`src/rtl/counter_pkg.sv`:
```
// rtl/counter_pkg.sv - shared width bounds and operation decode for the sync counters
//
// Purpose: constants and the priority-encoded per-edge operation shared by
// the synchronous up and down counter cells.
// Contents:
//   WIDTH_MIN / WIDTH_MAX  legal counter width range
//   op_e                   per-edge operation (hold, clear, load, count)
//   decode_op()            CLK-qualified priority decode: clear > load > count > hold
package counter_pkg;

  localparam int WIDTH_MIN = 2;
  localparam int WIDTH_MAX = 16;

  typedef enum logic [1:0] {
    OP_HOLD = 2'd0,
    OP_CLR  = 2'd1,
    OP_LD   = 2'd2,
    OP_CNT  = 2'd3
  } op_e;

  // Reset is not part of this decode; it is handled directly in each register.
  function automatic op_e decode_op(input logic strobe, input logic cll,
                                    input logic ld, input logic ci);
    op_e op;
    op = OP_HOLD;
    if (strobe) begin
      if (!cll)    op = OP_CLR;
      else if (ld) op = OP_LD;
      else if (ci) op = OP_CNT;
    end
    return op;
  endfunction

endpackage

```
`src/rtl/syn_up_counter_bit.sv`:
```
// rtl/syn_up_counter_bit.sv - single toggle cell of the synchronous up counter
//
// Purpose: one counter bit with synchronous reset, clear, load and toggle.
// Ports:
//   clk  in   rising-edge clock
//   rst  in   synchronous active-high reset (q = 0)
//   clr  in   synchronous clear (q = 0)
//   ld   in   load d
//   d    in   load value
//   tgl  in   invert q
//   q    out  bit value
module syn_up_counter_bit (
  input  logic clk,
  input  logic rst,
  input  logic clr,
  input  logic ld,
  input  logic d,
  input  logic tgl,
  output logic q
);

  always_ff @(posedge clk) begin
    if (rst)      q <= 1'b0;
    else if (clr) q <= 1'b0;
    else if (ld)  q <= d;
    else if (tgl) q <= ~q;
  end

endmodule

```
`src/rtl/syn_up_counter.sv`:
```
// rtl/syn_up_counter.sv - cascadable synchronous up counter with sticky TC and saturate mode
//
// Purpose: WIDTH-bit binary up counter with parallel load, clear, carry in/out
// for cascading, a sticky terminal-count flag and an optional saturate mode.
// Ports:
//   MasterClock  in   clock, all state changes on its rising edge
//   RESET        in   synchronous active-high reset
//   CLK          in   count strobe (clock enable) qualifying CLL/LD/CI
//   CLL          in   active-low clear
//   LD           in   parallel load strobe
//   D[WIDTH]     in   load value
//   CI           in   carry-in / count enable
//   SAT          in   saturate-mode value captured on load
//   TCACK        in   clears the sticky TC flag
//   Q[WIDTH]     out  counter value
//   QB[WIDTH]    out  inverse of Q
//   CO           out  carry-out: CI & (Q == all ones) & ~sat_mode
//   TC           out  sticky terminal-count flag
module syn_up_counter
  import counter_pkg::*;
#(
  parameter int WIDTH       = 8,
  parameter bit SAT_DEFAULT = 1'b0
) (
  input  logic             MasterClock,
  input  logic             RESET,
  input  logic             CLK,
  input  logic             CLL,
  input  logic             LD,
  input  logic [WIDTH-1:0] D,
  input  logic             CI,
  input  logic             SAT,
  input  logic             TCACK,
  output logic [WIDTH-1:0] Q,
  output logic [WIDTH-1:0] QB,
  output logic             CO,
  output logic             TC
);

  op_e              op;
  logic [WIDTH-1:0] q;
  logic [WIDTH-1:0] carry;
  logic             sat_mode;
  logic             tc;
  logic             all_ones;
  logic             near_ones;
  logic             inc_en;
  logic             tc_set;

  assign op        = decode_op(CLK, CLL, LD, CI);
  assign all_ones  = &q;
  assign near_ones = (&q[WIDTH-1:1]) & ~q[0];

  // In saturate mode the count stops at all ones instead of wrapping.
  assign inc_en = (op == OP_CNT) && !(sat_mode && all_ones);

  // Wrap mode flags the all-ones -> 0 transition; saturate mode flags reaching
  // (or sitting at) all ones so TC stays asserted while saturated.
  assign tc_set = (op == OP_CNT) && (sat_mode ? (all_ones || near_ones) : all_ones);

  // Ripple toggle chain: bit i toggles when all lower bits are one.
  assign carry[0] = inc_en;
  for (genvar i = 1; i < WIDTH; i++) begin : g_carry
    assign carry[i] = carry[i-1] & q[i-1];
  end

  for (genvar i = 0; i < WIDTH; i++) begin : g_bit
    syn_up_counter_bit u_bit (
      .clk (MasterClock),
      .rst (RESET),
      .clr (op == OP_CLR),
      .ld  (op == OP_LD),
      .d   (D[i]),
      .tgl (carry[i]),
      .q   (q[i])
    );
  end

  always_ff @(posedge MasterClock) begin
    if (RESET) begin
      sat_mode <= SAT_DEFAULT;
      tc       <= 1'b0;
    end else begin
      if (op == OP_LD) sat_mode <= SAT;
      // A set on the same edge as TCACK wins; TCACK needs no CLK strobe.
      if (op == OP_CLR)  tc <= 1'b0;
      else if (tc_set)   tc <= 1'b1;
      else if (TCACK)    tc <= 1'b0;
    end
  end

  assign Q  = q;
  assign QB = ~q;
  assign CO = CI & all_ones & ~sat_mode;
  assign TC = tc;

endmodule

```
`config.mk`:
```
export PLATFORM = asap7
export DESIGN_NAME = syn_up_counter
export DESIGN_NICKNAME = d
export VERILOG_FILES = /design/src/rtl/counter_pkg.sv /design/src/rtl/syn_up_counter_bit.sv /design/src/rtl/syn_up_counter.sv
export SDC_FILE = /design/constraint.sdc
export NUM_CORES = 1
export LEC_CHECK = 0
export BUFFER_PORTS_ARGS = -buffer_cell BUFx2_ASAP7_75t_R
export CAP_MARGIN = 40
export CORE_MARGIN = 2.5
export CORE_UTILIZATION = 45
export CORNER = TC
export DETAILED_ROUTE_END_ITERATION = 10
export PLACE_DENSITY = 0.78
export SLEW_MARGIN = 25
export SYNTH_ARGS = -nofsm -noshare
export SYNTH_HDL_FRONTEND = slang
export SYNTH_SLANG_ARGS = --single-unit
```
`constraint.sdc`:
```
# times in ps, capacitances in fF
create_clock -name MasterClock -period 340 [get_ports MasterClock]
set_input_delay 68 -clock MasterClock [delete_from_list [all_inputs] [get_ports MasterClock]]
set_output_delay 68 -clock MasterClock [all_outputs]
set_load 2 [all_outputs]
```
`asap7_excerpts/config.mk`:
```
# Excerpt of asap7/config.mk
# The design's config.mk overrides what is set with ?=.
export DONT_USE_CELLS          = *x1p*_ASAP7* *xp*_ASAP7*
export DONT_USE_CELLS          += SDF* ICG*
export IO_PLACER_H             ?= M4
export IO_PLACER_V             ?= M5
export MIN_ROUTING_LAYER       ?= M2
export MIN_CLK_ROUTING_LAYER   ?= M4
export MAX_ROUTING_LAYER       ?= M7
```
`asap7_excerpts/tech.lef`:
```
# Excerpt of asap7/lef/asap7_tech_1x_201209.lef
LAYER M1
  TYPE ROUTING ;
  DIRECTION VERTICAL ;
  PITCH 0.036 ;
  WIDTH 0.018 ;
END M1
LAYER M2
  TYPE ROUTING ;
  DIRECTION HORIZONTAL ;
  WIDTH 0.018 ;
  PITCH 0.045 0.036 ;
END M2
LAYER M3
  TYPE ROUTING ;
  DIRECTION VERTICAL ;
  PITCH 0.036 ;
  WIDTH 0.018 ;
END M3
LAYER M4
  TYPE ROUTING ;
  DIRECTION HORIZONTAL ;
  PITCH 0.048 ;
  WIDTH 0.024 ;
END M4
LAYER M5
  TYPE ROUTING ;
  DIRECTION VERTICAL ;
  PITCH 0.048 ;
  WIDTH 0.024 ;
END M5
LAYER M6
  TYPE ROUTING ;
  DIRECTION HORIZONTAL ;
  PITCH 0.064 ;
  WIDTH 0.032 ;
END M6
LAYER M7
  TYPE ROUTING ;
  DIRECTION VERTICAL ;
  PITCH 0.064 ;
  WIDTH 0.032 ;
  TYPE ROUTING ;
  DIRECTION VERTICAL ;
END M7
# Excerpt of asap7/lef/asap7sc7p5t_28_R_1x_220121a.lef
SITE asap7sc7p5t
  CLASS CORE ;
  SIZE 0.054 BY 0.270 ;
END asap7sc7p5t
```
`asap7_excerpts/setRC.tcl`:
```
# Excerpt of asap7/setRC.tcl
# Resistance in kohm and capacitance in fF, per um of wire. Final timing uses extracted values instead.
set_layer_rc -layer M2 -resistance 4.62311E-02 -capacitance 1.84542E-01
set_layer_rc -layer M3 -resistance 3.63251E-02 -capacitance 1.53955E-01
set_layer_rc -layer M4 -resistance 2.03083E-02 -capacitance 1.89434E-01
set_layer_rc -layer M5 -resistance 1.93005E-02 -capacitance 1.71593E-01
set_layer_rc -layer M6 -resistance 1.18619E-02 -capacitance 1.76146E-01
set_layer_rc -layer M7 -resistance 1.25311E-02 -capacitance 1.47030E-01
set_wire_rc -signal -resistance 3.23151E-02 -capacitance 1.73323E-01
set_wire_rc -clock -resistance 5.13971E-02 -capacitance 1.44549E-01
```
`asap7_excerpts/cells.lib`:
```
/* Excerpt of the cell library that the flow read, with its values unchanged. It holds, for a
   selection of cell families, the type with the most instances after synthesis of the first run.
   Some cells of the worst setup path after layout of the first run are included. Delay tables are
   given for some arcs of that path, cut to the rows and columns near its slews and loads. Further
   tables are examples, with their first few index points only. Units and nominal conditions, the
   same in each file, are given once. Everything else is left out. */
/* asap7/lib/NLDM/asap7sc7p5t_INVBUF_RVT_TT_nldm_220122.lib.gz */
library (asap7sc7p5t_INVBUF_RVT_TT_nldm_211120) {
  delay_model : table_lookup;
  capacitive_load_unit (1,ff);
  leakage_power_unit : "1pW";
  time_unit : "1ps";
  voltage_unit : "1V";
  input_threshold_pct_fall : 50;
  input_threshold_pct_rise : 50;
  nom_temperature : 25;
  nom_voltage : 0.7;
  output_threshold_pct_fall : 50;
  output_threshold_pct_rise : 50;
  slew_lower_threshold_pct_fall : 10;
  slew_lower_threshold_pct_rise : 10;
  slew_upper_threshold_pct_fall : 90;
  slew_upper_threshold_pct_rise : 90;
  operating_conditions (PVT_0P7V_25C) {
    process : 1;
    temperature : 25;
    voltage : 0.7;
  }
  lu_table_template (delay_template_7x7_x1) {
    variable_1 : input_net_transition;
    variable_2 : total_output_net_capacitance;
  }
  cell (BUFx2_ASAP7_75t_R) {
    area : 0.0729;
    leakage_power () {
      value : 136.426;
    }
    pin (Y) {
      direction : output;
      function : "A";
      timing () {
        related_pin : "A";
        timing_sense : positive_unate;
        timing_type : combinational;
        cell_rise (delay_template_7x7_x1) {
          index_1 ("10, 20");
          index_2 ("1.44, 2.88, 5.76");
          values ( \
            "18.9382, 22.2233, 28.3809", \
            "22.2077, 25.515, 31.5351" \
          );
        }
      }
    }
    pin (A) {
      direction : input;
      capacitance : 0.534279;
    }
  }
  cell (INVx1_ASAP7_75t_R) {
    area : 0.04374;
    leakage_power () {
      value : 51.1588;
    }
    pin (Y) {
      direction : output;
      function : "!A";
      timing () {
        related_pin : "A";
        timing_sense : negative_unate;
        timing_type : combinational;
        cell_rise (delay_template_7x7_x1) {
          index_1 ("5, 10, 20");
          index_2 ("0.72, 1.44, 2.88");
          values ( \
            "6.90715, 9.84125, 15.5755", \
            "8.69936, 11.6159, 17.3129", \
            "11.5932, 15.2686, 21.1646" \
          );
        }
      }
    }
    pin (A) {
      direction : input;
      capacitance : 0.619928;
    }
  }
}
/* asap7/lib/NLDM/asap7sc7p5t_SEQ_RVT_TT_nldm_220123.lib */
library (asap7sc7p5t_SEQ_RVT_TT_nldm_220123) {
  lu_table_template (delay_template_7x7) {
    variable_1 : input_net_transition;
    variable_2 : total_output_net_capacitance;
  }
  power_lut_template (passive_power_template_7x1) {
    variable_1 : input_transition_time;
  }
  cell (DFFHQNx1_ASAP7_75t_R) {
    area : 0.2916;
    leakage_power () {
      value : 229.737;
    }
    pin (QN) {
      direction : output;
      function : "IQN";
      timing () {
        related_pin : "CLK";
        timing_sense : non_unate;
        timing_type : rising_edge;
        cell_fall (delay_template_7x7) {
          index_1 ("10, 20");
          index_2 ("1.44, 2.88, 5.76, 11.52");
          values ( \
            "52.3665, 60.6831, 73.1098, 93.7363", \
            "55.6394, 63.9543, 76.3841, 97.0178" \
          );
        }
      }
    }
    pin (CLK) {
      direction : input;
      capacitance : 0.474736;
      internal_power () {
        when : "(!D * !QN)";
        fall_power (passive_power_template_7x1) {
          index_1 ("5, 10, 20");
          values ( \
            "0.573837, 0.570405, 0.564506" \
          );
        }
      }
    }
    pin (D) {
      direction : input;
      capacitance : 0.558822;
    }
    ff (IQN,IQNN) {
      clocked_on : "CLK";
      next_state : "!D";
    }
  }
}
/* asap7/lib/NLDM/asap7sc7p5t_SIMPLE_RVT_TT_nldm_211120.lib.gz */
library (asap7sc7p5t_SIMPLE_RVT_TT_nldm_211120) {
  lu_table_template (delay_template_7x7_x1) {
    variable_1 : input_net_transition;
    variable_2 : total_output_net_capacitance;
  }
  cell (AND5x1_ASAP7_75t_R) {
    area : 0.11664;
    pin (Y) {
      direction : output;
      function : "(A * B * C * D * E)";
      timing () {
        related_pin : "E";
        timing_sense : positive_unate;
        timing_type : combinational;
        cell_rise (delay_template_7x7_x1) {
          index_1 ("10, 20, 40");
          index_2 ("5.76, 11.52");
          values ( \
            "61.6169, 85.1596", \
            "63.2084, 86.7433", \
            "65.7611, 89.3145" \
          );
        }
      }
    }
    pin (A) {
      direction : input;
      capacitance : 0.515454;
    }
    pin (B) {
      direction : input;
      capacitance : 0.467662;
    }
    pin (C) {
      direction : input;
      capacitance : 0.466734;
    }
    pin (D) {
      direction : input;
      capacitance : 0.468173;
    }
    pin (E) {
      direction : input;
      capacitance : 0.505024;
    }
  }
  cell (OR3x1_ASAP7_75t_R) {
    area : 0.08748;
    pin (Y) {
      direction : output;
      function : "(A) + (B) + (C)";
      timing () {
        related_pin : "C";
        timing_sense : positive_unate;
        timing_type : combinational;
        cell_fall (delay_template_7x7_x1) {
          index_1 ("20, 40, 80");
          index_2 ("0.72, 1.44, 2.88");
          values ( \
            "31.1625, 34.7543, 40.6799", \
            "34.8504, 38.4776, 44.4442", \
            "40.131, 43.9123, 50.0861" \
          );
        }
      }
    }
    pin (A) {
      direction : input;
      capacitance : 0.591509;
    }
    pin (B) {
      direction : input;
      capacitance : 0.553062;
    }
    pin (C) {
      direction : input;
      capacitance : 0.553348;
    }
  }
  cell (OR4x1_ASAP7_75t_R) {
    area : 0.10206;
    leakage_power () {
      value : 88.8269;
    }
    pin (Y) {
      direction : output;
      function : "(A) + (B) + (C) + (D)";
      timing () {
        related_pin : "A";
        timing_sense : positive_unate;
        timing_type : combinational;
        cell_fall (delay_template_7x7_x1) {
          index_1 ("10, 20, 40, 80");
          index_2 ("1.44, 2.88, 5.76");
          values ( \
            "36.6141, 43.2247, 54.2586", \
            "38.9533, 45.5377, 56.5837", \
            "44.657, 51.1899, 62.2446", \
            "53.5045, 60.4767, 71.8602" \
          );
        }
      }
    }
    pin (A) {
      direction : input;
      capacitance : 0.596175;
    }
    pin (B) {
      direction : input;
      capacitance : 0.551855;
    }
    pin (C) {
      direction : input;
      capacitance : 0.547777;
    }
    pin (D) {
      direction : input;
      capacitance : 0.567232;
    }
  }
}
```
# ---- Yosys cells after proc, flatten, opt, wreduce, memory -nomap -nowiden
# Cells that the tools add are included.
# Widths: inputs -> output; s select.
dict set report op_classes {
  reduce_logical 17
  bitwise 20
  n_eq_ne 3
  n_mux 23
}
# cell count
set ops {}
lappend ops {{$mux 1} 19}
lappend ops {{$reduce_bool 2->1} 9}
lappend ops {{$and 1x1->1} 10}
lappend ops {{$not 1->1} 9}
lappend ops {{$mux 2} 4}
lappend ops {{$not 8->8} 1}
lappend ops {{$reduce_and 8->1} 1}
lappend ops {{$reduce_and 7->1} 1}
lappend ops {{$eq 2x2->1 const B} 2}
lappend ops {{$logic_and 1x1->1} 3}
lappend ops {{$eq 2x1->1 const B} 1}
lappend ops {{$reduce_or 2->1} 1}
lappend ops {{$logic_not 1->1} 1}
lappend ops {{$logic_or 1x1->1} 1}
dict set report totals {
  out_inout_bits 18
  input_bits 16
  reg_bits 10
}

# ---- Longest topological paths before layout
# Gate-level depths: netlist of the first run.
dict set report logic_depth {
  ltp_word 15
  mapped_depth 6
  mapped_depth_nobuf 5
}

# ---- Hierarchy
# From an unflattened synthesis of the first run, not the netlist that was laid out.
dict set report hier_totals {
  cells_unflattened 97
  area_unflattened_um2 10.920
}
# mod n_inst cells_per_inst area_per_inst_um2
set modules_own_cells {}
lappend modules_own_cells {syn_up_counter_bit 8 7 0.904}
lappend modules_own_cells {syn_up_counter 1 41 3.689}

# ---- Worst setup path before layout of the first run
# No wires, ideal clock.
dict set report synth_timing {
  path_type {register to output}
  start {reg g_bit[4].u_bit.q}
  end {out CO}
  stages_incl_launch_ff 5
  setup_slack_ps 55.3
  required_ps 272.0
  arrival_time_ps 216.7
  n_path_buf 0
  cell_sequence {DFFHQNx1 OR4x1 OR3x1 INVx1 AND5x1}
}
dict set report synth_via {
  elab_chain_cells 3
}
# item line
set synth_lines {}
lappend synth_lines {{start, declared} syn_up_counter_bit.sv:19} ;# output logic q
lappend synth_lines {{start signal, assigned} syn_up_counter_bit.sv:26} ;# else if (tgl) q <= ~q;
lappend synth_lines {{$reduce_and 8->1} syn_up_counter.sv:51} ;# assign all_ones = &q;
lappend synth_lines {{$and 1x1->1 (2 in a row)} syn_up_counter.sv:94} ;# assign CO = CI & all_ones & ~sat_mode;
lappend synth_lines {{end, declared} syn_up_counter.sv:36} ;# output logic CO,
# No other way between the ends.

# ---- Worst setup path in the final report of the first run
dict set report layout_timing {
  start {reg g_bit[5].u_bit.q}
  end {out CO}
}
dict set report layout_via {
  elab_chain_cells 3
}
# item line
set layout_lines {}
lappend layout_lines {{start, declared} syn_up_counter_bit.sv:19}
lappend layout_lines {{start signal, assigned} syn_up_counter_bit.sv:26}
lappend layout_lines {{$reduce_and 8->1} syn_up_counter.sv:51}
lappend layout_lines {{$and 1x1->1 (2 in a row)} syn_up_counter.sv:94}
# No other way between the ends.

# ---- Cells and area after synthesis of the first run, for the excerpt's cell types
# lib_cell count total_area_um2
set synth_cells_by_type {}
lappend synth_cells_by_type {INVx1 15 0.656}
lappend synth_cells_by_type {DFFHQNx1 10 2.916}
lappend synth_cells_by_type {BUFx2 8 0.583}
lappend synth_cells_by_type {OR4x1 5 0.510}
lappend synth_cells_by_type {OR3x1 5 0.437}
lappend synth_cells_by_type {AND5x1 1 0.117}
lappend synth_cells_by_type {{types not in the excerpt (18)} 34 3.980}
lappend synth_cells_by_type {{all cells} 78 9.200}

# ---- Worst setup path after layout of the first run, arc by arc
# Loads are pin plus wire capacitance. Wire resistance can move a delay away from a plain table lookup.
dict set report layout_launch {
  path_type {register to output}
  launch_clock_arrival_ps 39.3
}
# lib_cell arc edges wire_delay_in_ps input_slew_ps fanout output_load_fF cell_delay_ps t_out_ps
set layout_path_arcs {}
lappend layout_path_arcs {DFFHQNx1 CLK->QN rise->fall 0.0 18.3 5 3.18 64.6 103.9}
lappend layout_path_arcs {OR4x1 A->Y fall->fall 0.1 37.3 3 2.36 48.0 152.0}
lappend layout_path_arcs {OR3x1 C->Y fall->fall 0.1 26.0 2 1.49 36.0 188.2}
lappend layout_path_arcs {INVx1 A->Y fall->rise 0.1 18.1 1 0.61 10.5 198.8}
lappend layout_path_arcs {AND5x1 E->Y rise->rise 0.0 11.0 1 0.60 40.7 239.5}
lappend layout_path_arcs {BUFx2 A->Y rise->rise 0.0 15.9 1 2.28 22.7 262.2}
dict set report layout_capture {
  arrival_time_ps 262.5
  required_ps 272.0
  setup_slack_ps 9.5
}

==> results_dict.tcl, run 1 <==
set metrics [dict create \
    status "finished clean" \
    wl_m2_um 73 \
    core_um2 19.4 \
    place_area_um2 12.0 \
    crit_arrival_ps 262 \
    max_cap_violations 0 \
    path_class "reg2out" \
    cts.sinks 10 \
    die_h_um 9.52 \
    drt_iter0_markers 6 \
    worst-path-max-fanout 5 \
    hold_viol_final 0 \
    grt.total_usage_pct 3.39 \
    cts_buffers 3 \
    holdWs_ps 47.6 \
    register_area_um2 2.92 \
    r2r-start "g_bit[2].u_bit.q" \
    post-route-period-util_pct 97.2 \
    gr-usage-m3_pct 5.80 \
    port_buffers 33 \
    core.rowCount 16 \
    grt_pass1_wl_um 369 \
    grt_pass1_vias 774 \
    min_path_type "in2reg" \
    period_minus_slack_ps 330 \
    yosys_warnings 1 \
    synthCells 78 \
    clock_path_buffers 2 \
    dpl.hpwl_um 210 \
    synth_cell_types 24 \
    r2r_cells 5 \
    final_area_um2 12.4 \
    use_m4_pct 2.77 \
    top_usage_layer "M3" \
    holdPathEnd "g_bit[4].u_bit.q" \
    power_density_nw_per_um2 5690 \
    start_kind "flop" \
    vias 789 \
    utilization_pct 63.9 \
    htree_levels 1 \
    worstSkewPairLatency_ps 39 \
    die_w_um 9.52 \
    wire_per_inst_um 1.72 \
    wirelength_um 242 \
    min_path_cells 2 \
    fin_skew_ps 2.09 \
    worst_pin_slew_ps 56.7 \
    multiInputGateArea_um2 4.90 \
    overflow 0 \
    rsz0062_at_grt "no" \
    start_util_pct 47.5 \
    grt_max_degree 8 \
    critPathRequiredTime_ps 272 \
    syn_avg_cell_area_um2 0.118 \
    wl_m4_um 33 \
    synth-seq-area-share_pct 31.7 \
    synth_area_um2 9.20 \
    die_area_um2 90.6 \
    finalPower_uw 70.4 \
    timing.setup.tns_ps 0 \
    peakVddDrop_mv 2.07 \
    drc 0 \
    m2_usage_pct 5.55 \
    setup_viol 0 \
    critPathCaptureType "output pin" \
    cts_tree "done" \
    globalplace.congestion 0.484 \
    cts.clk_slew.worst_paths_ps 18 \
    reg2reg_to "g_bit[7].u_bit.q" \
    p_leak_nw 11.5 \
    rrSetupSlack_ps 63 \
    n_antenna_cell 0 \
    antenna_left 0 \
    max_freq_ghz 3.03 \
    m3_length_um 103 \
    final_nets 127 \
    root_buffer "BUFx2" \
    viasPerCell 5.60 \
    syn_to_final_growth_pct 34.5 \
    fill_cells 126 \
    slew_headroom_pct 82.3 \
    ys_seq_elements 10 \
    hp-start "D[4]" \
    slew_viol_final 0 \
    synth_nets 94 \
    boundaryPins 34 \
    dr.pass1.iters 2 \
    layout-drive-gt1-share_pct 45.0 \
    cts_hold_buf 0 \
]
-- area by class of cell --
type | count | area share (%)
sequential | 10 | 23.6
clock buffer | 3 | 1.77
timing repair buffer | 37 | 22.3
tap | 32 | 7.54
inverter | 15 | 5.30
multi-input combinational | 44 | 39.6
-- through the flow --
step	setup slack, ps	instances
floorplan	55.3	78
global placement	51.3	136
detailed placement	48.5	136
CTS	2.51	139
global route	0.0758	141
finish	9.53	141
-- worst max-delay path by stage --
stage	start	to	slack, ps	cells after the start
6_report	g_bit[5].u_bit.q	CO	10	5
5_1_grt	g_bit[5].u_bit.q	CO	0.08	5
4_1_cts	g_bit[5].u_bit.q	CO	3	5
3_5_place_dp	g_bit[5].u_bit.q	CO	48	5
3_3_place_gp	g_bit[5].u_bit.q	CO	51	5
2_1_floorplan	g_bit[4].u_bit.q	CO	55	4
-- layer usage --
metal  part of all wire, %  vias up
M6                       0        0
M5                      13        0
M1                       -      320
M7                       0        -
M2                      30      389
M4                      14       29
M3                      43       51
-- synth_stat cells --
| library cell | instances | area (um2) |
|---|---|---|
| OA21x2 | 2 | 0.204 |
| AO22x1 | 4 | 0.525 |
| XNOR2x1 | 3 | 0.525 |
| INVx1 | 15 | 0.656 |
| AO21x1 | 2 | 0.175 |
| OR5x2 | 1 | 0.131 |
| AND2x2 | 1 | 0.0875 |
| NAND2x1 | 5 | 0.437 |
| DFFHQNx1 | 10 | 2.92 |
| AND5x1 | 1 | 0.117 |
| BUFx6f | 1 | 0.146 |
| OAI21x1 | 1 | 0.117 |
| NOR2x1 | 2 | 0.175 |
| NOR3x1 | 1 | 0.160 |
| OR3x1 | 5 | 0.437 |
| OR5x1 | 1 | 0.117 |
| OR3x2 | 1 | 0.102 |
| BUFx2 | 8 | 0.583 |
| OA211x2 | 1 | 0.117 |
| OR4x1 | 5 | 0.510 |
| XNOR2x2 | 2 | 0.321 |
| AO22x2 | 1 | 0.146 |
| AO32x1 | 2 | 0.233 |
| AND3x1 | 3 | 0.262 |
-- sequential cells by signal, summed over array words and instances, names as in the netlist --
signal         cells
g_bit.u_bit.q      8
TC                 1
sat_mode           1
-- worst max-delay path: stages, from the launching register on --
cell      delay, ps
DFFHQNx1         65
OR4x1            48
OR3x1            36
INVx1            10
AND5x1           41
BUFx2            23
-- what timing repair did --
item	CTS	global route
setup buffers	0	2
setup endpoints to repair	0	1
gates resized for setup	0	0
-- cell families (layout without fill, tap and decap cells) --
| logic type | Yosys count | after routing | share of synthesized area (%) |
|---|---|---|---|
| compound gates | 13 | 13 | 16.5 |
| xor+xnor | 5 | 5 | 9.19 |
| buf+inv | 24 | 55 | 15.1 |
| flops | 10 | 10 | 31.7 |
| simple gates | 26 | 26 | 27.6 |
-- cell usage in the layout (no fill, tap or decap), types with 2 or more instances in the layout --
master and instances:
INVx1 15, AO22x1 4, OR3x1 5, OA21x2 2, NOR2x1 2, XNOR2x1 3
AO21x1 2, AO32x1 2, BUFx3 4, AND3x1 3, DFFHQNx1 10, OR4x1 5
NAND2x1 5, XNOR2x2 2, BUFx2 36
-- where the power goes --
part,switching (mW),internal (mW)
Clock,0.0112,0.00908
Combinational,0.00608,0.00657
Sequential,0.00120,0.0363
Power figures use the tool's default switching activity.
==> run 2: changes to the inputs <==
==> constraint.sdc (replaced) <==
# times in ps, capacitances in fF
create_clock -name MasterClock -period 340 [get_ports MasterClock]
set_input_delay 17 -clock MasterClock [delete_from_list [all_inputs] [get_ports MasterClock]]
set_output_delay 17 -clock MasterClock [all_outputs]
set_load 2 [all_outputs]
==> run 2 against run 1 <==
Die area is the same. Flip-flop and latch count is the same. Via count grew 2.9%. Worst setup slack gained 32 ps. Cell area grew 2.0%. Combinational power grew 8%. Hold slack lost 44 ps. Final cell count grew 2.8%. Wire length grew 2.9%. Global-route usage is essentially flat. Clock skew grew 0.30 ps. Critical path type unchanged. Largest cell class unchanged.
==> results_dict.tcl, run 2 (synthesized netlist as in run 1, its figures left out) <==
set metrics [dict create \
    status "finished clean" \
    grt_pass1_wl_um 384 \
    regMostFlops "g_bit.u_bit.q" \
    largest_register_ffs 8 \
    dr.pass1.iters 2 \
    final_cells 145 \
    dpl.hpwl_um 212 \
    die_w_um 9.52 \
    start_kind "flop" \
    cts_buffers 3 \
    port_buffers 33 \
    rsz0062_at_grt "no" \
    slowest_delay_ps 74 \
    clock_path_buffers 2 \
    syn_to_final_growth_pct 37.2 \
    vias 812 \
    wire_per_inst_um 1.72 \
    slew_headroom_pct 81.5 \
    final_cell_mix "BUFx2 (43), INVx1 (15), DFFHQNx1 (10)" \
    grt_pass1_vias 826 \
    timing.setup.tns_ps 0 \
    slowest_stage "DFFHQNx1" \
    post_cts_resized 0 \
    wirelength_um 249 \
    core_um2 19.4 \
    cts.sinks 10 \
    grt.total_usage_pct 3.39 \
    layout-drive-gt1-share_pct 46.9 \
    cts_tree "done" \
    max_cap_violations 0 \
    holdWs_ps 3.47 \
    die_h_um 9.52 \
    fill_cells 112 \
    drc 0 \
    cts.clk_slew.worst_paths_ps 19 \
    register_area_um2 2.92 \
    multiInputGateArea_um2 4.90 \
    worst-path-max-fanout 7 \
    path_class "reg2out" \
    slew_viol_final 0 \
    root_buffer "BUFx2" \
    overflow 0 \
    crit_arrival_ps 281 \
    die_area_um2 90.6 \
    grt_max_degree 8 \
    n_antenna_cell 0 \
    core.rowCount 16 \
    worstPathCellList "OR4x1, OR3x1, INVx1, AND5x1, BUFx2" \
    place_inst 135 \
    layout_commonest_cell "BUFx2" \
    htree_levels 1 \
    critPathCaptureType "output pin" \
    antenna_left 0 \
    p_leak_nw 11.4 \
    peakVddDrop_mv 1.83 \
    power_density_nw_per_um2 5690 \
    period_minus_slack_ps 298 \
    max_freq_ghz 3.36 \
    boundaryPins 34 \
    setup_viol 0 \
    fin_skew_ps 2.39 \
    min_path_type "in2reg" \
    critPathRequiredTime_ps 323 \
    final_nets 131 \
    hold_viol_final 0 \
    worst_pin_slew_ps 59.2 \
    drt_iter0_markers 35 \
    start_util_pct 47.5 \
    globalplace.congestion 0.485 \
    worstSkewPairLatency_ps 39 \
    viasPerCell 5.60 \
    post-route-period-util_pct 87.7 \
]
[run 2: path summary, 6_finish.rpt]
kind                         start          endpoint  slack [ps]  cells past startpoint
setup / recovery  g_bit[4].u_bit.q                CO          42                      5
hold / removal               TCACK                TC           3                      3
setup reg to reg  g_bit[2].u_bit.q  g_bit[7].u_bit.q          66                      5
hold reg to reg                 TC                TC          69                      2
[run 2: power breakdown]
group	switching, mW	internal (mW)	total (mW)
Clock	0.0115	0.00909	0.0206
Sequential	0.00135	0.0362	0.0376
Combinational	0.00631	0.00736	0.0137
Total	0.0192	0.0527	0.0719
[run 2: worst max-delay path: cells and delay by family (launching register included)]
kind,cells,cell delay (ps)
buffers and inverters,2,33
flip-flops,1,74
AND/OR/NAND/NOR,3,133
[run 2: repair_timing]
item | CTS | global route
setup buffers | 0 | 0
setup endpoints to repair | 0 | 0
hold buffers | 7 | 0
hold endpoints to repair | 7 | 0
[run 2: layer usage]
metal / wire, um / global-route usage (%)
M2: 72 / 5.24
M6: 0 / 0
M4: 38 / 2.59
M7: 0 / 0
M3: 113 / 6.90
M5: 25 / 1.97
[run 2: metrics by stage]
| step | power (mW) | instance area [um2] | util (%) | worst slack [ps] |
|---|---|---|---|---|
| global route | 0.0739 | 12.6 | 65.2 | 34.2 |
| floorplan | 0.0462 | 9.20 | - | 61.0 |
| detailed placement | 0.0514 | 11.9 | 61.4 | 65.9 |
| finish | 0.0719 | 12.6 | 65.2 | 42.0 |
| global placement | 0.0512 | 11.9 | 61.4 | 72.0 |
| CTS | 0.0722 | 12.6 | 65.2 | 40.9 |
[run 2: cell type report]
cell class	instances	share of cell area, %
multi-input cells	44	38.8
repair buffers	41	23.8
flip-flops and latches	10	23.1
well taps	32	7.39
inverters	15	5.20
clock buffers	3	1.73
==> run 3: changes to the inputs <==
--- a/config.mk
+++ b/config.mk
@@ -8,10 +8,10 @@
 export BUFFER_PORTS_ARGS = -buffer_cell BUFx2_ASAP7_75t_R
 export CAP_MARGIN = 40
 export CORE_MARGIN = 2.5
-export CORE_UTILIZATION = 45
+export CORE_UTILIZATION = 31
 export CORNER = TC
 export DETAILED_ROUTE_END_ITERATION = 10
-export PLACE_DENSITY = 0.78
+export PLACE_DENSITY = 0.59
 export SLEW_MARGIN = 25
 export SYNTH_ARGS = -nofsm -noshare
 export SYNTH_HDL_FRONTEND = slang
==> run 3 against run 2 <==
Cell area grew 2.3%. Sequential power barely moved. Non-clock buffer count did not move. Die area rose by 20%. Clock power up 33%. Combinational power about the same. Via count down 5.5%. Register-to-register slack hardly changed. Power up 8.9%. Largest cell class unchanged. Largest power group unchanged.
==> results_dict.tcl, run 3 (synthesized netlist as in run 1, its figures left out) <==
set metrics [dict create \
    setup_viol 0 \
    cts_tree "done" \
    core.rowCount 19 \
    boundaryPins 34 \
    viasPerCell 5.05 \
    critPathCaptureType "output pin" \
    n_antenna_cell 0 \
    r2r_cells 5 \
    start_util_pct 33.2 \
    p_leak_nw 11.6 \
    crit_arrival_ps 282 \
    cts_buffers 3 \
    final_cell_mix "BUFx2 (43), INVx1 (15), DFFHQNx1 (10)" \
    root_buffer "BUFx2" \
    die_h_um 10.4 \
    hold_viol_final 0 \
    min_path_type "in2reg" \
    slew_headroom_pct 81.8 \
    r2r-start "g_bit[2].u_bit.q" \
    antenna_left 0 \
    overflow 0 \
    largest_register_ffs 8 \
    holdWs_ps 1.75 \
    die_w_um 10.4 \
    setup_slack_ps 41.2 \
    grt_pass1_wl_um 373 \
    cts.sinks 10 \
    drc 0 \
    vias 767 \
    wire_per_inst_um 1.61 \
    reg2reg_to "g_bit[7].u_bit.q" \
    post-route-period-util_pct 87.9 \
    utilization_pct 46.6 \
    fin_skew_ps 2.67 \
    max_cap_violations 0 \
    rrSetupSlack_ps 67 \
    layout-drive-gt1-share_pct 47.4 \
    clock_path_buffers 2 \
    start_kind "flop" \
    dpl.hpwl_um 214 \
    die_area_um2 109 \
    hp-start "TCACK" \
    path_class "reg2out" \
    critPathRequiredTime_ps 323 \
    max_freq_ghz 3.35 \
    cts.clk_slew.worst_paths_ps 22 \
    power_density_nw_per_um2 6060 \
    status "finished clean" \
    wirelength_um 244 \
    grt.total_usage_pct 2.77 \
    finalPower_uw 78.3 \
    dr.pass1.iters 2 \
    htree_levels 1 \
    period_minus_slack_ps 299 \
    peakVddDrop_mv 2.39 \
    port_buffers 33 \
    timing.setup.tns_ps 0 \
    final_nets 131 \
    syn_to_final_growth_pct 40.4 \
    layout_commonest_cell "BUFx2" \
    cts_setup_buffers 0 \
    post_cts_resized 0 \
    globalplace.congestion 0.450 \
    slew_viol_final 0 \
    worstSkewPairLatency_ps 40 \
    holdPathEnd "TC" \
    grt_max_degree 8 \
    grt_pass1_vias 790 \
    worst_pin_slew_ps 58.2 \
    dp_slack_ps 66.4 \
    drt_iter0_markers 1 \
    min_path_cells 3 \
    rsz0062_at_grt "no" \
    core_um2 27.7 \
    cts_hold_buf 7 \
    worst-path-max-fanout 7 \
    regMostFlops "g_bit.u_bit.q" \
]
-- run 3: cell types whose count changed in the layout (fill, tap and decap cells not counted), sizes merged --
cell and change:
BUF +1
-- run 3: worst max path at each step --
stage | from | to | slack [ps] | cells past startpoint
after detailed placement | g_bit[2].u_bit.q | g_bit[7].u_bit.q | 66 | 5
final | g_bit[4].u_bit.q | CO | 41 | 5
after CTS | g_bit[4].u_bit.q | CO | 40 | 5
after global routing | g_bit[4].u_bit.q | CO | 31 | 5
after global placement | g_bit[2].u_bit.q | g_bit[7].u_bit.q | 71 | 5
after floorplan | g_bit[0].u_bit.q | g_bit[7].u_bit.q | 61 | 6
-- run 3: per-stage QoR --
stage                     cell area (um2)  cells
after floorplan                      9.20     78
after global placement               12.1    141
after detailed placement             12.1    141
after CTS                            12.9    152
after global routing                 12.9    152
final                                12.9    152
-- run 3: final cells by class --
| cell class | instances | area (um2) |
|---|---|---|
| well taps | 38 | 1.11 |
| repair buffers | 41 | 3.00 |
| clock buffers | 4 | 0.335 |
| flip-flops and latches | 10 | 2.92 |
| inverters | 15 | 0.656 |
| multi-input cells | 44 | 4.90 |
| fillers | 170 | 14.8 |
-- run 3: power by group --
part	total, mW	internal, mW	switching, mW
logic	0.0135	0.00736	0.00618
clock network	0.0273	0.0144	0.0129
registers	0.0375	0.0361	0.00133
-- run 3: critical path: stages (launching register included) --
cell and delay [ps]:
DFFHQNx1 74, OR4x1 55, OR3x1 37, INVx1 11, AND5x1 41, BUFx2 23
-- run 3: routing by layer --
metal / up-vias / track usage, % / routed length [um] / part of all wire (%)
M4: 25 / 1.13 / 20 / 8.2
M7: - / 0 / 0 / 0
M1: 331 / - / - / -
M2: 365 / 4.53 / 83 / 34
M5: 0 / 2.64 / 31 / 13
M3: 46 / 5.41 / 109 / 45
M6: 0 / 0 / 0 / 0
